## config.mk

```make
export PLATFORM = ihp-sg13g2
export DESIGN_NAME = uart_rx
export DESIGN_NICKNAME = d
export VERILOG_FILES = /design/src/rtl/uart_pkg.sv /design/src/rtl/uart_rx_sampler.sv /design/src/rtl/uart_rx.sv
export SDC_FILE = /design/constraint.sdc
export NUM_CORES = 1
export LEC_CHECK = 0
export BUFFER_PORTS_ARGS = -buffer_cell sg13g2_buf_2
export CORE_MARGIN = 30
export CORE_UTILIZATION = 40
export DETAILED_ROUTE_END_ITERATION = 8
export GPL_ROUTABILITY_DRIVEN = 0
export PLACE_DENSITY = 0.58
export SLEW_MARGIN = 20
export SYNTH_ARGS = -nofsm -noshare
export SYNTH_HDL_FRONTEND = slang
export SYNTH_HIERARCHICAL = 1
export SYNTH_SLANG_ARGS = --single-unit
```

## constraint.sdc

```tcl
create_clock -name CLK -period 1.3 [get_ports CLK]
set_input_delay 0.195 -clock CLK [delete_from_list [all_inputs] [get_ports CLK]]
set_output_delay 0.195 -clock CLK [all_outputs]
set_load 0.01 [all_outputs]
```

## src/rtl/uart_pkg.sv

```systemverilog
// Shared UART types and defaults: receiver FSM states, parity encodings and
// a 2-of-3 majority helper.
package uart_pkg;

    typedef enum logic [2:0] {
        IDLE,
        START,
        DATA,
        PARITY,
        STOP
    } rx_state_e;

    localparam logic PAR_EVEN = 1'b0;
    localparam logic PAR_ODD  = 1'b1;

    localparam int DEF_DATA_WIDTH     = 8;
    localparam int DEF_PRESCALE_WIDTH = 6;

    function automatic logic majority3(input logic [2:0] s);
        return (s[0] & s[1]) | (s[0] & s[2]) | (s[1] & s[2]);
    endfunction

endpackage

```

## src/rtl/uart_rx_sampler.sv

```systemverilog
// Bit timing for the UART receiver: per-bit edge counter, bit counter and a
// three-sample majority vote around the bit centre.
module uart_rx_sampler
    import uart_pkg::*;
#(
    parameter int PRESCALE_WIDTH = DEF_PRESCALE_WIDTH,
    parameter int BIT_CNT_WIDTH  = 4
) (
    input  logic                      clk_i,
    input  logic                      rst_i,
    input  logic                      en_i,
    input  logic                      rx_i,
    input  logic [PRESCALE_WIDTH-1:0] prescale_i,
    output logic [BIT_CNT_WIDTH-1:0]  bit_cnt_o,
    output logic                      sampled_bit_o,
    output logic                      bit_strobe_o,
    output logic                      bit_end_o
);

    logic [PRESCALE_WIDTH-1:0] edge_cnt_q, edge_cnt_d;
    logic [PRESCALE_WIDTH-1:0] half, last;
    logic [BIT_CNT_WIDTH-1:0]  bit_cnt_q, bit_cnt_d;
    logic [2:0]                samples_q, samples_d;
    logic                      strobe_q, strobe_d;
    logic                      in_window;

    assign half      = prescale_i >> 1;
    assign last      = prescale_i - PRESCALE_WIDTH'(1);
    assign in_window = (edge_cnt_q >= half - PRESCALE_WIDTH'(2)) && (edge_cnt_q <= half);
    assign bit_end_o = en_i && (edge_cnt_q == last);

    // The vote is presented the cycle after the last sample has been captured.
    assign bit_strobe_o  = strobe_q;
    assign sampled_bit_o = majority3(samples_q);
    assign bit_cnt_o     = bit_cnt_q;

    always_comb begin
        edge_cnt_d = edge_cnt_q;
        bit_cnt_d  = bit_cnt_q;
        samples_d  = samples_q;
        strobe_d   = 1'b0;
        if (!en_i) begin
            edge_cnt_d = '0;
            bit_cnt_d  = '0;
        end else begin
            if (bit_end_o) begin
                edge_cnt_d = '0;
                bit_cnt_d  = bit_cnt_q + BIT_CNT_WIDTH'(1);
            end else begin
                edge_cnt_d = edge_cnt_q + PRESCALE_WIDTH'(1);
            end
            strobe_d = (edge_cnt_q == half);
            if (in_window) begin
                samples_d = {samples_q[1:0], rx_i};
            end
        end
    end

    always_ff @(posedge clk_i) begin
        if (rst_i) begin
            edge_cnt_q <= '0;
            bit_cnt_q  <= '0;
            samples_q  <= '0;
            strobe_q   <= 1'b0;
        end else begin
            edge_cnt_q <= edge_cnt_d;
            bit_cnt_q  <= bit_cnt_d;
            samples_q  <= samples_d;
            strobe_q   <= strobe_d;
        end
    end

endmodule

```

## src/rtl/uart_rx.sv

```systemverilog
// UART receiver: synchronises RX_IN, detects the start edge, walks the frame
// with an FSM and reports the byte or its parity/stop errors as one-cycle pulses.
module uart_rx
    import uart_pkg::*;
#(
    parameter int DATA_WIDTH     = DEF_DATA_WIDTH,
    parameter int PRESCALE_WIDTH = DEF_PRESCALE_WIDTH
) (
    input  logic                      CLK,
    input  logic                      RST,
    input  logic                      RX_IN,
    input  logic [PRESCALE_WIDTH-1:0] PRESCALE,
    input  logic                      PAR_EN,
    input  logic                      PAR_TYP,
    output logic [DATA_WIDTH-1:0]     P_DATA,
    output logic                      DATA_VALID,
    output logic                      PAR_ERR,
    output logic                      STP_ERR
);

    localparam int BCW = $clog2(DATA_WIDTH + 3);
    localparam logic [BCW-1:0] LAST_DATA_BIT = BCW'(DATA_WIDTH);

    rx_state_e                 state_q, state_d;
    logic                      rx_meta_q, rx_s_q, rx_prev_q;
    logic [PRESCALE_WIDTH-1:0] prescale_q;
    logic                      par_en_q, par_typ_q;
    logic [DATA_WIDTH-1:0]     shift_q, shift_d;
    logic [DATA_WIDTH-1:0]     p_data_q, p_data_d;
    logic                      par_fail_q, par_fail_d;
    logic                      dv_q, dv_d, pe_q, pe_d, se_q, se_d;
    logic                      cfg_load, start_edge, exp_par;
    logic [BCW-1:0]            bit_cnt;
    logic                      sampled_bit, bit_strobe, bit_end;

    assign start_edge = rx_prev_q & ~rx_s_q;
    assign exp_par    = (^shift_q) ^ (par_typ_q == PAR_ODD);

    uart_rx_sampler #(
        .PRESCALE_WIDTH (PRESCALE_WIDTH),
        .BIT_CNT_WIDTH  (BCW)
    ) u_sampler (
        .clk_i         (CLK),
        .rst_i         (RST),
        .en_i          (state_q != IDLE),
        .rx_i          (rx_s_q),
        .prescale_i    (prescale_q),
        .bit_cnt_o     (bit_cnt),
        .sampled_bit_o (sampled_bit),
        .bit_strobe_o  (bit_strobe),
        .bit_end_o     (bit_end)
    );

    always_comb begin
        state_d    = state_q;
        shift_d    = shift_q;
        p_data_d   = p_data_q;
        par_fail_d = par_fail_q;
        dv_d       = 1'b0;
        pe_d       = 1'b0;
        se_d       = 1'b0;
        cfg_load   = 1'b0;
        case (state_q)
            IDLE: begin
                if (start_edge) begin
                    state_d    = START;
                    cfg_load   = 1'b1;
                    par_fail_d = 1'b0;
                end
            end
            START: begin
                if (bit_strobe) begin
                    state_d = sampled_bit ? IDLE : DATA;
                end
            end
            DATA: begin
                if (bit_strobe) begin
                    shift_d = {sampled_bit, shift_q[DATA_WIDTH-1:1]};
                end
                if (bit_end && bit_cnt == LAST_DATA_BIT) begin
                    state_d = par_en_q ? PARITY : STOP;
                end
            end
            PARITY: begin
                if (bit_strobe && sampled_bit != exp_par) begin
                    par_fail_d = 1'b1;
                end
                if (bit_end) begin
                    state_d = STOP;
                end
            end
            STOP: begin
                // Decide at the stop-bit centre so a following start edge is not missed.
                if (bit_strobe) begin
                    state_d = IDLE;
                    pe_d    = par_fail_q;
                    se_d    = ~sampled_bit;
                    if (sampled_bit && !par_fail_q) begin
                        p_data_d = shift_q;
                        dv_d     = 1'b1;
                    end
                end
            end
            default: state_d = IDLE;
        endcase
    end

    always_ff @(posedge CLK) begin
        if (RST) begin
            state_q    <= IDLE;
            rx_meta_q  <= 1'b1;
            rx_s_q     <= 1'b1;
            rx_prev_q  <= 1'b1;
            prescale_q <= '0;
            par_en_q   <= 1'b0;
            par_typ_q  <= PAR_EVEN;
            shift_q    <= '0;
            p_data_q   <= '0;
            par_fail_q <= 1'b0;
            dv_q       <= 1'b0;
            pe_q       <= 1'b0;
            se_q       <= 1'b0;
        end else begin
            state_q    <= state_d;
            rx_meta_q  <= RX_IN;
            rx_s_q     <= rx_meta_q;
            rx_prev_q  <= rx_s_q;
            shift_q    <= shift_d;
            p_data_q   <= p_data_d;
            par_fail_q <= par_fail_d;
            dv_q       <= dv_d;
            pe_q       <= pe_d;
            se_q       <= se_d;
            if (cfg_load) begin
                prescale_q <= PRESCALE;
                par_en_q   <= PAR_EN;
                par_typ_q  <= PAR_TYP;
            end
        end
    end

    assign P_DATA     = p_data_q;
    assign DATA_VALID = dv_q;
    assign PAR_ERR    = pe_q;
    assign STP_ERR    = se_q;

endmodule

```

## ihp-sg13g2_excerpts/config.mk

```make
# From ihp-sg13g2/config.mk (excerpt)
# A value set with ?= is a default, which the design's own settings replace.
export DONT_USE_CELLS += \
sg13g2_lgcp_1 \
sg13g2_sighold \
sg13g2_slgcp_1 \
sg13g2_dfrbp_2
export MIN_ROUTING_LAYER    ?= Metal2
export MAX_ROUTING_LAYER    ?= Metal5
```

## ihp-sg13g2_excerpts/tech.lef

```lef
# From ihp-sg13g2/lef/sg13g2_tech.lef (excerpt)
LAYER Metal2
  TYPE ROUTING ;
  DIRECTION VERTICAL ;
  PITCH 0.48 ;
  WIDTH 0.20 ;
END Metal2
LAYER Metal3
  TYPE ROUTING ;
  DIRECTION HORIZONTAL ;
  PITCH 0.42 ;
  WIDTH 0.20 ;
END Metal3
LAYER Metal4
  TYPE ROUTING ;
  DIRECTION VERTICAL ;
  PITCH 0.48 ;
  WIDTH 0.20 ;
END Metal4
LAYER Metal5
  TYPE ROUTING ;
  DIRECTION HORIZONTAL ;
  PITCH 0.42 ;
  WIDTH 0.20 ;
END Metal5
# From ihp-sg13g2/lef/sg13g2_stdcell.lef (excerpt)
SITE CoreSite
  CLASS CORE ;
  SIZE 0.48 BY 3.78 ;
END CoreSite
```

## ihp-sg13g2_excerpts/setRC.tcl

```tcl
# From ihp-sg13g2/setRC.tcl (excerpt)
# Resistance in kohm and capacitance in pF, per um of wire. Final timing uses extracted values instead.
set_layer_rc -layer Metal2 -resistance 2.53519E-03 -capacitance 1.69121E-04
set_layer_rc -layer Metal3 -resistance 1.54329E-03 -capacitance 1.82832E-04
set_layer_rc -layer Metal4 -resistance 6.31424E-04 -capacitance 1.66454E-04
set_layer_rc -layer Metal5 -resistance 6.84051E-04 -capacitance 8.57431E-05
set_wire_rc -signal -resistance 2.07259E-03 -capacitance 1.73072E-04
set_wire_rc -clock -resistance 2.48603E-03 -capacitance 1.44812E-04
```

## ihp-sg13g2_excerpts/cells.lib

```liberty
/* An excerpt, not the whole library; the values are those that the flow read. It holds, for a
   selection of cell families, the type with the most total area after synthesis of run 1. It also
   covers part of the worst setup path after layout of run 1. Some of that path's arcs have their
   delay table, in full. The other tables are samples, cut to their first index points. Everything
   else is left out. */
/* ihp-sg13g2/lib/sg13g2_stdcell_typ_1p20V_25C.lib */
library (sg13g2_stdcell_typ_1p20V_25C) {
  delay_model : table_lookup;
  capacitive_load_unit (1,pf);
  leakage_power_unit : "1pW";
  time_unit : "1ns";
  voltage_unit : "1V";
  nom_temperature : 25;
  nom_voltage : 1.2;
  operating_conditions (sg13g2_stdcell_typ_1p20V_25C) {
    process : 1;
    temperature : 25;
    voltage : 1.2;
  }
  power_lut_template (POWER_7x7ds1) {
    variable_1 : input_transition_time;
    variable_2 : total_output_net_capacitance;
  }
  lu_table_template (TIMING_DELAY_7x7ds1) {
    variable_1 : input_net_transition;
    variable_2 : total_output_net_capacitance;
  }
  power_lut_template (passive_POWER_7x1ds1) {
    variable_1 : input_transition_time;
  }
  cell (sg13g2_a21oi_1) {
    area : 9.072;
    cell_leakage_power : 114.477;
    pin (Y) {
      direction : "output";
      function : "!((A1*A2)+B1)";
    }
    pin (A1) {
      direction : "input";
      capacitance : 0.00301392;
      rise_capacitance : 0.00298592;
      fall_capacitance : 0.00304192;
    }
    pin (A2) {
      direction : "input";
      capacitance : 0.00304949;
      rise_capacitance : 0.00309582;
      fall_capacitance : 0.00300316;
    }
    pin (B1) {
      direction : "input";
      capacitance : 0.00287829;
      rise_capacitance : 0.0029488;
      fall_capacitance : 0.00280779;
    }
  }
  cell (sg13g2_and3_1) {
    area : 12.7008;
    pin (X) {
      direction : "output";
      function : "(A*B*C)";
      timing () {
        related_pin : "A";
        timing_sense : positive_unate;
        timing_type : combinational;
        cell_rise (TIMING_DELAY_7x7ds1) {
          index_1 ("0.0186, 0.0966, 0.174, 0.3294, 0.6408, 1.263, 2.5074");
          index_2 ("0.001, 0.0234, 0.039, 0.0648, 0.108, 0.18, 0.3");
          values ( \
            "0.0899004, 0.165508, 0.209471, 0.281288, 0.400776, 0.599982, 0.93139", \
            "0.1217, 0.197818, 0.242069, 0.313883, 0.43344, 0.632438, 0.963896", \
            "0.144849, 0.222502, 0.266775, 0.338806, 0.458543, 0.657591, 0.989024", \
            "0.178454, 0.258423, 0.302779, 0.374426, 0.494357, 0.693771, 1.02473", \
            "0.226037, 0.313478, 0.357944, 0.429448, 0.548757, 0.747438, 1.07902", \
            "0.290366, 0.391842, 0.437284, 0.509197, 0.628273, 0.826591, 1.15729", \
            "0.379862, 0.503933, 0.553789, 0.627627, 0.746553, 0.945485, 1.27672" \
          );
        }
      }
    }
    pin (A) {
      direction : "input";
      capacitance : 0.00253572;
      rise_capacitance : 0.0025286;
      fall_capacitance : 0.00254283;
    }
    pin (B) {
      direction : "input";
      capacitance : 0.00251441;
      rise_capacitance : 0.00255653;
      fall_capacitance : 0.00247229;
    }
    pin (C) {
      direction : "input";
      capacitance : 0.00252248;
      rise_capacitance : 0.00257661;
      fall_capacitance : 0.00246835;
    }
  }
  cell (sg13g2_dfrbpq_1) {
    area : 48.9888;
    cell_leakage_power : 510.516;
    pin (Q) {
      direction : "output";
      function : "IQ";
    }
    pin (CLK) {
      direction : "input";
      capacitance : 0.00276968;
      rise_capacitance : 0.00296935;
      fall_capacitance : 0.00253673;
      internal_power () {
        rise_power (passive_POWER_7x1ds1) {
          index_1 ("0.0186, 0.0966, 0.174");
          values ( \
            "0.0110468, 0.0106605, 0.0106869" \
          );
        }
      }
    }
    pin (D) {
      direction : "input";
      capacitance : 0.00141962;
      rise_capacitance : 0.00140953;
      fall_capacitance : 0.00142972;
    }
    pin (RESET_B) {
      direction : "input";
      capacitance : 0.00508666;
      rise_capacitance : 0.00509659;
      fall_capacitance : 0.00507838;
    }
    ff (IQ,IQN) {
      clear : "RESET_B'";
      clocked_on : "CLK";
      next_state : "D";
    }
  }
  cell (sg13g2_dfrbpq_2) {
    area : 50.8032;
    pin (Q) {
      direction : "output";
      function : "IQ";
      timing () {
        related_pin : "CLK";
        timing_sense : non_unate;
        timing_type : rising_edge;
        cell_fall (TIMING_DELAY_7x7ds1) {
          index_1 ("0.0186, 0.0966, 0.174, 0.3294, 0.6408, 1.263, 2.5074");
          index_2 ("0.001, 0.0468, 0.078, 0.1296, 0.216, 0.36, 0.6");
          values ( \
            "0.166796, 0.229169, 0.264228, 0.321604, 0.417295, 0.576601, 0.841756", \
            "0.204373, 0.266674, 0.301771, 0.359087, 0.454836, 0.614001, 0.879566", \
            "0.229688, 0.291984, 0.327085, 0.384473, 0.480137, 0.639458, 0.904642", \
            "0.266348, 0.328652, 0.363775, 0.42114, 0.516847, 0.676008, 0.941281", \
            "0.317347, 0.379652, 0.414753, 0.472102, 0.567793, 0.727, 0.992259", \
            "0.386113, 0.448498, 0.483598, 0.540978, 0.636648, 0.795895, 1.06114", \
            "0.47277, 0.535037, 0.570129, 0.627507, 0.723248, 0.882508, 1.14765" \
          );
        }
      }
    }
    pin (CLK) {
      direction : "input";
      capacitance : 0.00277906;
      rise_capacitance : 0.00297907;
      fall_capacitance : 0.00254571;
    }
    pin (D) {
      direction : "input";
      capacitance : 0.00142328;
      rise_capacitance : 0.00141333;
      fall_capacitance : 0.00143324;
    }
    pin (RESET_B) {
      direction : "input";
      capacitance : 0.00513072;
      rise_capacitance : 0.00514108;
      fall_capacitance : 0.00512209;
    }
    ff (IQ,IQN) {
      clear : "RESET_B'";
      clocked_on : "CLK";
      next_state : "D";
    }
  }
  cell (sg13g2_nand2_1) {
    area : 7.2576;
    cell_leakage_power : 81.2456;
    pin (Y) {
      direction : "output";
      function : "!(A*B)";
      internal_power () {
        related_pin : "B";
        rise_power (POWER_7x7ds1) {
          index_1 ("0.0186, 0.0966, 0.174");
          index_2 ("0.001, 0.0234");
          values ( \
            "0.00191815, 0.00206323", \
            "0.00176814, 0.00192937", \
            "0.00188254, 0.00186873" \
          );
        }
      }
    }
    pin (A) {
      direction : "input";
      capacitance : 0.00288593;
      rise_capacitance : 0.00292764;
      fall_capacitance : 0.00284422;
    }
    pin (B) {
      direction : "input";
      capacitance : 0.00297812;
      rise_capacitance : 0.00309603;
      fall_capacitance : 0.0028602;
    }
  }
  cell (sg13g2_nor2_1) {
    area : 7.2576;
    cell_leakage_power : 82.9235;
    pin (Y) {
      direction : "output";
      function : "!(A+B)";
    }
    pin (A) {
      direction : "input";
      capacitance : 0.00304068;
      rise_capacitance : 0.00301218;
      fall_capacitance : 0.00306918;
    }
    pin (B) {
      direction : "input";
      capacitance : 0.00291906;
      rise_capacitance : 0.00299277;
      fall_capacitance : 0.00284534;
    }
  }
  cell (sg13g2_nor3_2) {
    area : 16.3296;
    pin (Y) {
      direction : "output";
      function : "!(A+B+C)";
      timing () {
        related_pin : "B";
        timing_sense : negative_unate;
        timing_type : combinational;
        cell_fall (TIMING_DELAY_7x7ds1) {
          index_1 ("0.0186, 0.0966, 0.174, 0.3294, 0.6408, 1.263, 2.5074");
          index_2 ("0.001, 0.0468, 0.078, 0.1296, 0.216, 0.36, 0.6");
          values ( \
            "0.0259962, 0.0790378, 0.113762, 0.17102, 0.266748, 0.426286, 0.691721", \
            "0.0530125, 0.125909, 0.163097, 0.221231, 0.31699, 0.476251, 0.741871", \
            "0.0680966, 0.161696, 0.204908, 0.267986, 0.366034, 0.525532, 0.790942", \
            "0.0881933, 0.215769, 0.270692, 0.346734, 0.456017, 0.622074, 0.888127", \
            "0.114491, 0.29494, 0.369911, 0.469664, 0.605966, 0.797728, 1.08146", \
            "0.145572, 0.404709, 0.511301, 0.648765, 0.833928, 1.07817, 1.41653", \
            "0.178473, 0.542892, 0.699736, 0.90064, 1.15677, 1.49532, 1.93762" \
          );
        }
      }
    }
    pin (A) {
      direction : "input";
      capacitance : 0.00575969;
      rise_capacitance : 0.00569391;
      fall_capacitance : 0.00582547;
    }
    pin (B) {
      direction : "input";
      capacitance : 0.0057518;
      rise_capacitance : 0.00575015;
      fall_capacitance : 0.00575344;
    }
    pin (C) {
      direction : "input";
      capacitance : 0.00557185;
      rise_capacitance : 0.00574315;
      fall_capacitance : 0.00540054;
    }
  }
  cell (sg13g2_xnor2_1) {
    area : 14.5152;
    cell_leakage_power : 194.767;
    pin (Y) {
      direction : "output";
      function : "!(A^B)";
    }
    pin (A) {
      direction : "input";
      capacitance : 0.00562179;
      rise_capacitance : 0.00565498;
      fall_capacitance : 0.0055886;
    }
    pin (B) {
      direction : "input";
      capacitance : 0.00508831;
      rise_capacitance : 0.00510961;
      fall_capacitance : 0.00506701;
    }
  }
}
```

Word-level counts from Yosys, hierarchy flattened
Index checks and enable logic that the tools add are counted.
{ "word_totals": {"out_inout_bits": 11, "word_cells": 81, "register_bits": 48, "inputBits": 11} }
{ "classes": {"eq_ne": 14, "n_reduce_logical": 18, "n_lt_le_gt_ge": 2, "n_bitwise": 12, "add_sub_neg": 4, "muxes": 14} }
{ "ops": {"columns": ["operator", "n"], "rows": [
  ["$mux 3", 6],
  ["$pmux 3 s5", 1],
  ["$ne 2x2->1 const B", 4],
  ["$reduce_xor 8->1", 1],
  ["$add 6x1->6 const B", 1],
  ["$eq 3x2->1 const B", 2],
  ["$eq 6x5->1", 1],
  ["$eq 6x6->1", 1],
  ["$ge 6x6->1", 1],
  ["$le 6x5->1", 1],
  ["$reduce_and 3->1", 2],
  ["$reduce_or 3->1", 2],
  ["$sub 5x2->6 const B", 1],
  ["$sub 6x1->6 const B", 1],
  ["$logic_and 1x1->1", 5],
  ["$mux 1", 5],
  ["$not 1->1", 5],
  ["$reduce_and 5->1", 1],
  ["$add 4x1->4 const B", 1],
  ["$and 1x1->1", 4],
  ["$eq 4x4->1 const B", 1],
  ["$ne 2x1->1 const B", 2],
  ["$reduce_and 2->1", 2],
  ["$eq 3x1->1 const B", 1],
  ["other kinds (11)", 12]
]} }

Depth between registers and ports, before layout
Gate-level depths: netlist of run 1.
{ "logic_depth": {"ltp_word": 7, "ltp_mapped": 10, "ltp_nobuf": 9} }

Hierarchy
The synthesis of run 1 kept the hierarchy.
{ "by_module_without_submodules": {"columns": ["module", "n_inst", "cells_per_inst", "seq_area_each_um2", "area_per_inst_um2"], "rows": [
  ["uart_rx", 1, 173, 1665.6, 2908.5],
  ["uart_rx_sampler", 1, 147, 685.8, 2064.8]
]} }

Least setup slack after synthesis of run 1
OpenSTA, ideal clock, no wires.
{ "synth_path": {"kind": "register to register", "from": "register prescale_q[1]", "to": "register state_q[2]", "arrival_time_ns": 1.270, "setup_slack_ns": -0.096, "t_required_ns": 1.174, "path_buffers": 1, "synth_period_minus_slack_ns": 1.396, "stages_incl_launch_ff": 11, "setup_ns": 0.126, "path_cell_list": "dfrbpq_1 or3_1 buf_4 or2_1 and3_2 or3_2 nor2_1 inv_1 nor4_1 nand2b_1 a21oi_1"} }
{ "synth_between": {"elab_chain_len": 6, "elab_cells_between_ends": 7, "cone_classes": "1 x add/sub; 3 x eq/ne; 3 x reduce/logical"} }
{ "synth_rtl": {"columns": ["element", "line_no", "source"], "rows": [
  ["start: declaration", "uart_rx.sv:26", "logic [PRESCALE_WIDTH-1:0] prescale_q;"],
  ["start signal: assignment", "uart_rx.sv:114", "prescale_q <= '0;"],
  ["start signal: assignment", "uart_rx.sv:135", "prescale_q <= PRESCALE;"],
  ["$sub 6x1->6 (*)", "uart_rx_sampler.sv:28", "assign last = prescale_i - PRESCALE_WIDTH'(1);"],
  ["$eq 6x6->1 (*)", "uart_rx_sampler.sv:30", "assign bit_end_o = en_i && (edge_cnt_q == last);"],
  ["$logic_and 1x1->1 (*)", "uart_rx_sampler.sv:30", null],
  ["via bit_end", "uart_rx.sv:34", "logic sampled_bit, bit_strobe, bit_end;"],
  ["$logic_and 1x1->1", "uart_rx.sv:80", "if (bit_end && bit_cnt == LAST_DATA_BIT) begin"],
  ["$ne 2x2->1 (no source line)", null, null],
  ["$reduce_and 5->1 (no source line) (*)", null, null],
  ["end signal: assignment", "uart_rx.sv:124", "state_q <= state_d;"],
  ["end: declaration", "uart_rx.sv:24", "rx_state_e state_q, state_d;"]
]} }
The timed path passes the listed nets; every way through them passes the cells marked *.
A chain may end at the register's enable or synchronous reset.

Final worst setup path of run 1
{ "layout_path": {"from": "register prescale_q[2]", "to": "register state_q[0]"} }
The elaborated chain is that of the path after synthesis.

The excerpt's cells in the synthesized netlist of run 1
{ "synth_cell_usage": {"columns": ["cell_type", "n", "area_um2"], "rows": [
  ["dfrbpq_1", 48, 2351.5],
  ["nand2_1", 53, 384.7],
  ["a21oi_1", 38, 344.7],
  ["xnor2_1", 17, 246.8],
  ["nor2_1", 22, 159.7],
  ["and3_1", 2, 25.4],
  ["other types (29)", 140, 1460.6],
  ["total", 320, 4973.3]
]} }

Worst setup path after layout of run 1, arc by arc
With extracted wires. A load is pins plus wire; the timer also models wire resistance, so a delay can differ from the table's value at that load.
{ "layout_launch": {"kind": "register to register", "launch_clock_arrival_ns": 0.2330} }
{ "layout_path_arcs": {"columns": ["cell_type", "pins", "edges", "input_wire_delay_ns", "input_transition_ns", "load_pF", "arc_delay_ns"], "rows": [
  ["dfrbpq_2", "CLK->Q", "rise->fall", 0.0000, 0.0475, 0.0201, 0.2066],
  ["or3_1", "A->X", "fall->fall", 0.0001, 0.0433, 0.0210, 0.2082],
  ["or2_1", "A->X", "fall->fall", 0.0003, 0.0911, 0.0034, 0.1269],
  ["and3_2", "C->X", "fall->fall", 0.0000, 0.0296, 0.0067, 0.0961],
  ["or3_2", "B->X", "fall->fall", 0.0001, 0.0276, 0.0100, 0.1834],
  ["nor2_2", "B->Y", "fall->rise", 0.0001, 0.0507, 0.0069, 0.0590],
  ["inv_2", "A->Y", "rise->fall", 0.0001, 0.0504, 0.0133, 0.0419],
  ["o21ai_1", "A2->Y", "fall->rise", 0.0002, 0.0308, 0.0077, 0.1104],
  ["and3_1", "A->X", "rise->rise", 0.0000, 0.1120, 0.0080, 0.1501],
  ["nor3_2", "B->Y", "rise->fall", 0.0001, 0.0509, 0.0037, 0.0408]
]} }
{ "layout_capture": {"arrival_time_ns": 1.4573, "t_required_ns": 1.4178, "setup_slack_ns": -0.0396} }

==> impl_metrics.py, run 1 <==
metrics = {
    "outcome": {
        "status": "finished, violations left",
        "violations": "negative setup slack",
    },
    "yosys": {
        "synth_xor_xnor_area_share_pct": 5.837,
        "synth_top_area_share_pct": 47.28,
        "synth_ff_type": "dfrbpq_1",
        "synthTopCellsByArea": "dfrbpq_1 (47%), nand2_1 (7.7%), a21oi_1 (6.9%), xnor2_1 (5.0%), nand2b_1 (4.9%)",
        "synth_common_cells": "nand2_1 (53), dfrbpq_1 (48), a21oi_1 (38)",
        "synth-compound-area-share_pct": 10.80,
        "yosysTopAreaCell": "dfrbpq_1",
        "ys_ff_latch": 48,
        "synth-seq-area-share_pct": 47.28,
        "synth.area.mux_share_pct": 2.554,
        "synth_comb_area_leader": "simple AND/OR/NAND/NOR gates",
        "synth.most_common_cell": "nand2_1",
        "yosysUniqueCellTypes": 35,
        "yosys.area_share.simple_pct": 28.71,
        "syn_inst": 320,
        "syn_area_per_cell_um2": 15.54,
        "syn_area_um2": 4973,
        "yosys_warnings": 4,
    },
    "cells_and_area": {
        "post-route-util_pct": 49.34,
        "multiInputGateArea_um2": 2453,
        "drive_gt1_share_pct": 14.52,
        "final_nets": 440,
        "area_growth_pct": 20.58,
        "nFillCells": 759,
        "ff_latch_area_um2": 2364,
        "antenna_cells": 0,
    },
    "worst_setup_path": {
        "reg2reg_depth": 9,
        "cp_max_fo": 5,
        "worstSetupEndpointType": "flop",
        "crit_arrival_ps": 1460,
        "crit_chain": "or3_1, or2_1, and3_2, or3_2, nor2_2, inv_2, o21ai_1, and3_1, nor3_2",
        "path_buf_inv": 1,
        "ff2ff_setup_slack_ps": -40,
        "worstReg2RegStart": "prescale_q[2]$_SDFFE_PP0P_",
        "slowest_stage": "dfrbpq_2",
        "crit_family": "simple AND/OR/NAND/NOR gates",
        "cpPeakStageDelay_ps": 210,
        "cp.depth": 9,
        "cp-start-kind": "flop",
        "r2r_end": "state_q[0]$_SDFFE_PP0P_",
        "startpoint": "prescale_q[2]$_SDFFE_PP0P_",
        "crit_type": "flop to flop",
        "critPathCapture": "state_q[0]$_SDFFE_PP0P_",
        "cp.required_ps": 1420,
    },
    "global_routing": {
        "antenna_found_initial": 0,
        "grt_pass1_vias": 2375,
        "grt.overflow.total": 0,
        "grt_max_degree": 9,
        "grtUsageTotal_pct": 3.989,
        "grt_pass1_wl_um": 13410,
    },
    "detailed_routing": {
        "wl_metal3_um": 3774,
        "wl_per_cell_um": 19.14,
        "drc": 0,
        "wl_metal2_um": 4332,
        "antenna_left": 0,
        "vias_per_cell": 5.422,
        "routed_wl_um": 8305,
        "drt_iter0_markers": 69,
        "vias": 2353,
        "route.metal4.wl_um": 198,
        "dr.pass1.iters": 4,
    },
    "timing": {
        "slew_headroom_pct": 90.48,
        "finalHoldViolations": 0,
        "drv_fanout": 0,
        "finClkSkew_ps": 7.201,
        "max_freq_ghz": 0.7465,
        "worst_pin_slew_ps": 238.8,
        "setup_viol": 8,
        "rsz0062_at_grt": "true",
        "fin_ws_ps": -39.56,
        "timing.final.crit_share_pct": 103.0,
        "drv_slew": 0,
        "min_period_ps": 1340,
    },
    "min_path": {
        "hold_path.class": "input port to flop",
    },
    "floorplanning": {
        "die_y_um": 171.5,
        "die_area_um2": 29410,
        "die_width_um": 171.5,
        "ios": 22,
        "taps": 0,
        "initial_core_util_pct": 40.92,
        "coreArea_um2": 12150,
        "rows": 29,
    },
    "pwr": {
        "power_density_nw_per_um2": 473.4,
        "power_leakage_nw": 398.6,
        "irDropWorstVdd_uv": 9984,
        "total_power_mw": 2.839,
    },
    "clocking": {
        "h-tree-depth": 3,
        "cts_sinks": 48,
        "cts_tree": "done",
        "clkTransAtPathRegs_ps": 50,
        "clk_latency_ps": 240,
        "root_buffer": "buf_4",
        "cts_hold_buf": 0,
        "cts_buffers": 9,
        "clockBufferDepth": 2,
    },
    "placement": {
        "dp_hpwl_um": 6389,
        "port_buffers": 21,
    },
    "run": {
        "maxCapViolCount": 0,
    },
}
per-stage QoR:
stage / hold slack, ps / instances / cell area, um^2 / setup TNS [ps] / setup WS (ps)
6_report: 124.1 / 434 / 5997 / -83.28 / -39.56
5_1_grt: 94.44 / 434 / 5997 / -1021 / -119.7
4_1_cts: 107.2 / 431 / 5910 / -65.34 / -47.28
3_5_place_dp: 272.0 / 413 / 5670 / -234.7 / -61.31
3_3_place_gp: 271.1 / 413 / 5670 / -31.37 / -9.875
2_1_floorplan: 265.9 / 366 / 5322 / -7.509 / -7.509
routing by layer:
layer,GRT usage [%],up-vias,part of all wire [%]
Metal1,-,1283,-
Metal2,9.875,1025,52
Metal3,6.449,45,45
Metal4,0,0,2.4
Metal5,0,-,0
how the worst min path moves through the flow:
stage,from,endpoint,cells past startpoint
finish,RX_IN,rx_meta_q$_SDFF_PP1_,2
global placement,rx_meta_q$_SDFF_PP1_,rx_s_q$_SDFF_PP1_,1
global route,RX_IN,rx_meta_q$_SDFF_PP1_,2
detailed placement,rx_meta_q$_SDFF_PP1_,rx_s_q$_SDFF_PP1_,1
floorplan,par_fail_q$_SDFFE_PP0P_,PAR_ERR$_SDFF_PP0_,1
CTS,RX_IN,rx_meta_q$_SDFF_PP1_,2
cell families (layout without fill, tap and decap cells):
| family | count (synthesis) | after routing |
|---|---|---|
| AND/OR/NAND/NOR | 164 | 164 |
| AO/OA/AOI/OAI | 56 | 56 |
| flip-flops | 48 | 48 |
| buffers and inverters | 23 | 91 |
| XOR/XNOR | 20 | 20 |
| multiplexers | 7 | 7 |
| other | 2 | 48 |
sequential cells by signal, summed over array words and instances (netlist names), 3 cells and up:
register,count
P_DATA,8
shift_q,8
prescale_q,6
u_sampler/bit_cnt_o,4
u_sampler/edge_cnt_q,6
u_sampler/samples_q,3
state_q,3
placed cells by master (no fill, tap or decap), drive strengths merged, types with 8 or more instances in the layout:
cell | netlist | routed
a21oi | 39 | 39
buf | 15 | 83
dfrbpq | 48 | 48
inv | 8 | 8
nand2 | 53 | 53
nand2b | 27 | 27
nand3 | 8 | 8
nor2 | 23 | 23
nor2b | 13 | 13
o21ai | 12 | 12
or2 | 11 | 11
tiehi | 2 | 48
xnor2 | 17 | 17
area by class of cell:
| type | instances | share of cell area (%) |
|---|---|---|
| tie | 48 | 5.809 |
| timing repair buffer | 67 | 10.08 |
| inverter | 8 | 0.7564 |
| sequential | 48 | 39.43 |
| multi-input combinational | 247 | 40.91 |
| clock buffer | 16 | 3.026 |
power by group:
group / internal [mW] / total, mW / switching (mW)
clock network: 0.315 / 0.654 / 0.338
registers: 2.00 / 2.01 / 0.0103
logic: 0.0752 / 0.172 / 0.0968
worst register-to-register path, stage delays in order, from the launching register on:
cell and delay (ps):
dfrbpq_2 210, or3_1 210, or2_1 130, and3_2 100, or3_2 180, nor2_2 60, inv_2 40, o21ai_1 110
and3_1 150, nor3_2 40
timing repair:
| action | 4_1_cts | 5_1_grt |
|---|---|---|
| pin swaps | 8 | 6 |
| setup buffers | 2 | 3 |
| resized for setup | 10 | 9 |
| endpoints found under the setup margin | 11 | 16 |
Power figures use the tool's default switching activity.
==> inputs of run 2 (changes only) <==
--- a/config.mk
+++ b/config.mk
@@ -14,5 +14,4 @@
 export SLEW_MARGIN = 20
 export SYNTH_ARGS = -nofsm -noshare
 export SYNTH_HDL_FRONTEND = slang
-export SYNTH_HIERARCHICAL = 1
 export SYNTH_SLANG_ARGS = --single-unit
==> run 2 against run 1 <==
  * The flow now finishes without violations
  * Count of clock-buffer cells in the layout down 7
  * Synthesized area down 2.6%
  * Setup slack better by 40 ps
  * Register-to-register slack better by 40 ps
  * Cell area down 5.2%
  * Non-clock buffer count down 9
  * Clock skew down 3.8 ps
  * Via count down 12%
  * Synthesized cell count down 8.4%
  * Critical path type unchanged
  * Critical endpoint is now u_sampler.samples_q[1]$_SDFFE_PP0P_
  * Largest cell class is now flip-flops and latches
  * Highest routed layer is now Metal5
==> impl_metrics.py, run 2 <==
metrics = {
    "yosys": {
        "synth.area.mux_share_pct": 1.611,
        "syn_area_um2": 4843,
        "synth.most_common_cell": "dfrbpq_1",
        "yosys.area_share.simple_pct": 25.67,
        "synth_comb_area_leader": "simple AND/OR/NAND/NOR gates",
        "ys_ff_latch": 48,
        "synth_common_cells": "dfrbpq_1 (48), nand2_1 (47), a21oi_1 (33)",
        "syn_area_per_cell_um2": 16.53,
        "synth-seq-area-share_pct": 48.56,
        "synth_ff_type": "dfrbpq_1",
        "yosysTopAreaCell": "dfrbpq_1",
        "synth_top_area_share_pct": 48.56,
        "syn_inst": 293,
        "synthTopCellsByArea": "dfrbpq_1 (49%), nand2_1 (7.0%), xnor2_1 (6.6%), a21oi_1 (6.2%), buf_8 (3.4%)",
        "yosys_warnings": 1,
        "synth_xor_xnor_area_share_pct": 8.393,
        "synth-compound-area-share_pct": 9.628,
        "yosysUniqueCellTypes": 33,
    },
    "floorplanning": {
        "initial_core_util_pct": 40.37,
        "die_width_um": 170.0,
        "taps": 0,
        "rows": 29,
        "die_y_um": 170.0,
        "die_area_um2": 28910,
        "coreArea_um2": 12000,
        "ios": 22,
    },
    "pwr": {
        "power_leakage_nw": 411.8,
        "power_density_nw_per_um2": 478.5,
        "pwr-share-comb_pct": 4.8,
        "irDropWorstVdd_uv": 6130,
        "p_switching_mw": 0.4081,
        "p_sw_share_pct": 15.00,
        "intPower_mw": 2.312,
        "power_frac_seq_pct": 74.1,
        "p_clk_share_pct": 21.1,
    },
    "timing": {
        "rsz0062_at_grt": "true",
        "timing.final.crit_share_pct": 99.96,
        "drv_fanout": 0,
        "drv_slew": 0,
        "worst_pin_slew_ps": 247.3,
        "finalHoldViolations": 0,
        "max_freq_ghz": 0.7695,
        "min_period_ps": 1300,
        "slew_headroom_pct": 90.14,
        "setup_viol": 0,
        "finClkSkew_ps": 3.419,
    },
    "detailed_routing": {
        "routed_wl_um": 8059,
        "wl_per_cell_um": 20.66,
        "drc": 0,
        "drt_iter0_markers": 89,
        "vias": 2071,
        "antenna_left": 0,
        "dr.pass1.iters": 4,
        "vias_per_cell": 5.310,
    },
    "global_routing": {
        "grt_pass1_wl_um": 12770,
        "grt.overflow.total": 0,
        "grt_pass1_vias": 2110,
        "antenna_found_initial": 0,
        "grt_max_degree": 9,
        "grtUsageTotal_pct": 3.922,
    },
    "clocking": {
        "cts_hold_buf": 0,
        "root_buffer": "buf_4",
        "clk_latency_ps": 240,
        "cts_tree": "done",
        "cts_buffers": 9,
        "clockBufferDepth": 2,
        "clkTransAtPathRegs_ps": 50,
        "h-tree-depth": 3,
        "cts_sinks": 48,
    },
    "worst_setup_path": {
        "worstSetupEndpointType": "flop",
        "slowest_stage": "mux2_2",
        "cp_common_cell": "nor4_2",
        "cp.required_ps": 1430,
        "cp_max_fo": 7,
        "crit_arrival_ps": 1430,
        "crit_chain": "buf_1, nand2b_1, nand2_1, a221oi_1, nor4_2, nor4_2, mux2_2",
        "cp-start-kind": "flop",
        "cpPeakStageDelay_ps": 230,
        "crit_type": "flop to flop",
    },
    "outcome": {
        "status": "finished, final reports clean",
    },
    "cells_and_area": {
        "final_nets": 403,
        "final_cells": 390,
        "drive_gt1_share_pct": 17.69,
        "final_cell_mix": "tiehi (48), nand2_1 (46), dfrbpq_1 (42), a21oi_1 (33), buf_2 (27)",
        "fin_area_um2": 5686,
        "final_common_cell": "tiehi",
        "antenna_cells": 0,
        "area_growth_pct": 17.42,
    },
    "placement": {
        "port_buffers": 21,
        "dp_hpwl_um": 6041,
        "dp_cells": 374,
        "place_area_um2": 5396,
    },
    "run": {
        "maxCapViolCount": 0,
    },
    "min_path": {
        "hold_path.class": "input port to flop",
    },
}
[run 2: final timing paths]
check / slack [ps] / end / start / cells past startpoint
max: 0.5 / u_sampler.samples_q[1]$_SDFFE_PP0P_ / prescale_q[3]$_SDFFE_PP0P_ / 7
min: 120 / rx_meta_q$_SDFF_PP1_ / RX_IN / 2
max reg2reg: 0.5 / u_sampler.samples_q[1]$_SDFFE_PP0P_ / prescale_q[3]$_SDFFE_PP0P_ / 7
min reg2reg: 290 / rx_s_q$_SDFF_PP1_ / rx_meta_q$_SDFF_PP1_ / 1
[run 2: cell families (layout without fill, tap and decap cells)]
family / Yosys count / after routing
AO/OA/AOI/OAI: 49 / 49
XOR/XNOR: 28 / 28
buffers and inverters: 25 / 75
flip-flops: 48 / 48
multiplexers: 4 / 4
other: 1 / 48
AND/OR/NAND/NOR: 138 / 138
[run 2: repair_timing]
item / 4_1_cts / 5_1_grt
endpoints found under the setup margin: 16 / 20
gates resized for setup: 7 / 14
pin swaps: 2 / 20
setup buffers: 1 / 7
[run 2: critical path, delay by kind of cell (launching register included)]
kind	cells	cell delay (ps)
flip-flops	1	220
buffers and inverters	1	110
AND/OR/NAND/NOR	4	440
AO/OA/AOI/OAI	1	190
multiplexers	1	230
[run 2: per-stage QoR]
step | worst slack, ps | hold slack, ps | utilization [%] | setup TNS, ps | power [mW]
finish | 0.4869 | 118.5 | 47.40 | 0 | 2.721
global route | -86.70 | 89.77 | 47.40 | -593.7 | 2.814
CTS | 0.2288 | 109.1 | 46.29 | 0 | 2.741
detailed placement | -55.85 | 276.1 | 44.98 | -490.7 | 2.160
global placement | -2.964 | 270.4 | 44.98 | -6.900 | 2.159
floorplan | 104.7 | 266.5 | - | 0 | 2.128
[run 2: final cells by class]
type,instances,area [um^2]
Clock buffer,9,130.6
Fill cell,735,6310
Inverter,8,43.55
Multi-Input combinational cell,219,2235
Sequential cell,48,2362
Tie cell,48,348.4
Timing Repair Buffer,58,566.1
[run 2: power groups by stage]
stage	Clock, mW	Combinational [mW]	Sequential, mW
after floorplan	0	0.0923	2.04
after global placement	0	0.119	2.04
after detailed placement	0	0.120	2.04
after CTS	0.604	0.124	2.01
after global routing	0.654	0.147	2.01
final	0.575	0.131	2.02
[run 2: layer usage]
| layer | track usage [%] | vias up | wire, um | share of wire, % |
|---|---|---|---|---|
| Metal1 | - | 1162 | - | - |
| Metal2 | 9.371 | 881 | 4225 | 52 |
| Metal3 | 6.602 | 26 | 3773 | 47 |
| Metal4 | 0 | 2 | 49 | 0.61 |
| Metal5 | 0 | - | 11 | 0.14 |
==> inputs of run 3 (changes only) <==
--- a/config.mk
+++ b/config.mk
@@ -5,7 +5,7 @@
 export SDC_FILE = /design/constraint.sdc
 export NUM_CORES = 1
 export LEC_CHECK = 0
-export BUFFER_PORTS_ARGS = -buffer_cell sg13g2_buf_2
+export BUFFER_PORTS_ARGS = -buffer_cell sg13g2_buf_4
 export CORE_MARGIN = 30
 export CORE_UTILIZATION = 40
 export DETAILED_ROUTE_END_ITERATION = 8
==> run 3 against run 2 <==
  * Sequential share of layout area about the same
  * Combinational power about the same
  * Sequential power about the same
  * Routed wire length down 2.3%
  * Global-route usage about the same
  * Critical path type unchanged
  * Final cell count down 0.51%
  * Power about the same
  * Clock power down 0.7%
  * Clock skew up 1.7 ps
  * Critical path depth unchanged
  * Count of clock-buffer cells in the layout unchanged
==> impl_metrics.py, run 3 (synthesis results as in run 2) <==
metrics = {
    "outcome": {
        "status": "finished, final reports clean",
    },
    "detailed_routing": {
        "drc": 0,
        "drt_iter0_markers": 99,
        "antenna_left": 0,
        "dr.pass1.iters": 4,
        "wl_per_cell_um": 20.29,
        "vias_per_cell": 5.332,
        "vias": 2069,
        "routed_wl_um": 7874,
    },
    "timing": {
        "min_period_ps": 1257,
        "slew_headroom_pct": 89.10,
        "finalHoldViolations": 0,
        "rsz0062_at_grt": "true",
        "drv_fanout": 0,
        "finClkSkew_ps": 5.152,
        "setup_viol": 0,
        "timing.final.crit_share_pct": 96.68,
        "drv_slew": 0,
        "max_freq_ghz": 0.7957,
        "worst_pin_slew_ps": 273.3,
        "final.setup.tns_ps": 0,
    },
    "pwr": {
        "total_power_mw": 2.720,
        "power_leakage_nw": 413.0,
        "irDropWorstVdd_uv": 3194,
        "power_density_nw_per_um2": 477.4,
    },
    "worst_setup_path": {
        "worstSetupEndpointType": "flop",
        "path_buf_inv": 1,
        "crit_chain": "buf_1, o21ai_1, or2_1, a221oi_1, nor4_1, nor4_2, mux2_2",
        "crit_type": "flop to flop",
        "cp-start-kind": "flop",
        "cp_max_fo": 7,
        "cp.required_ps": 1420,
        "slowest_stage": "mux2_2",
        "crit_arrival_ps": 1380,
        "crit_family": "simple AND/OR/NAND/NOR gates",
        "cpPeakStageDelay_ps": 230,
    },
    "global_routing": {
        "grt_max_degree": 9,
        "grt.overflow.total": 0,
        "grt_pass1_vias": 2144,
        "antenna_found_initial": 0,
        "grtUsageTotal_pct": 3.942,
        "grt_pass1_wl_um": 12930,
    },
    "clocking": {
        "cts_buffers": 9,
        "root_buffer": "buf_4",
        "cts_tree": "done",
        "clkTransAtPathRegs_ps": 50,
        "clk_latency_ps": 240,
        "cts_sinks": 48,
        "h-tree-depth": 3,
        "clockBufferDepth": 2,
        "cts_hold_buf": 0,
    },
    "cells_and_area": {
        "fin_area_um2": 5697,
        "final_cells": 388,
        "area_growth_pct": 17.65,
        "final_common_cell": "tiehi",
        "post-route-util_pct": 47.49,
        "final_cell_mix": "tiehi (48), nand2_1 (46), dfrbpq_1 (40), a21oi_1 (33), buf_4 (33)",
        "final_nets": 401,
        "antenna_cells": 0,
        "drive_gt1_share_pct": 15.72,
        "nFillCells": 732,
    },
    "floorplanning": {
        "initial_core_util_pct": 40.37,
        "rows": 29,
        "die_width_um": 170.0,
        "die_area_um2": 28910,
        "coreArea_um2": 12000,
        "taps": 0,
        "die_y_um": 170.0,
        "ios": 22,
    },
    "run": {
        "maxCapViolCount": 0,
    },
    "placement": {
        "port_buffers": 21,
        "dp_cells": 375,
        "dp_hpwl_um": 6035,
        "place_area_um2": 5479,
    },
    "min_path": {
        "hold_path.class": "input port to flop",
    },
}
-- run 3: cell count changes in the layout (fill, tap and decap cells not counted), moves of 4 or more --
cell	previous run	this run
buf_8	5	0
nor2_2	5	1
buf_4	11	33
nor2_1	12	16
buf_1	24	29
buf_2	27	3
-- run 3: what timing repair did --
action | CTS | global route
pin swaps | 3 | 5
setup buffers | 0 | 4
endpoints found under the setup margin | 13 | 20
gates resized for setup | 3 | 14
-- run 3: layout make-up --
cell class / instances / area (um^2) / share of cell area, %
Tie cell: 48 / 348.4 / 6.115
Clock buffer: 9 / 130.6 / 2.293
Multi-Input combinational cell: 219 / 2223 / 39.01
Sequential cell: 48 / 2366 / 41.53
Inverter: 8 / 43.55 / 0.7643
Timing Repair Buffer: 56 / 586.1 / 10.29
-- run 3: report_power, final --
part / internal [mW] / switching [mW]
sequential: 2.00 / 0.0120
combinational: 0.0586 / 0.0749
clock: 0.255 / 0.316
-- run 3: worst paths after layout --
path	start	to	slack, ps	cells after the start
hold reg to reg	rx_meta_q$_SDFF_PP1_	rx_s_q$_SDFF_PP1_	290	1
setup / recovery	prescale_q[3]$_SDFFE_PP0P_	u_sampler.samples_q[1]$_SDFFE_PP0P_	40	7
hold / removal	RST	prescale_q[0]$_SDFFE_PP0P_	100	2
setup reg to reg	prescale_q[3]$_SDFFE_PP0P_	u_sampler.samples_q[1]$_SDFFE_PP0P_	40	7
-- run 3: metrics by stage --
stage	hold slack [ps]	worst slack, ps
2_1_floorplan	266.5	104.7
3_3_place_gp	269.7	4.754
3_5_place_dp	275.4	-15.77
4_1_cts	86.80	-5.108
5_1_grt	71.68	-66.63
6_report	102.3	43.20
-- run 3: metal layers --
layer	vias to the layer above	wire length, um	global-route usage [%]
Metal2	882	4024	9.200
Metal3	23	3785	6.808
Metal5	-	0	0
Metal1	1164	-	-
Metal4	0	64	0
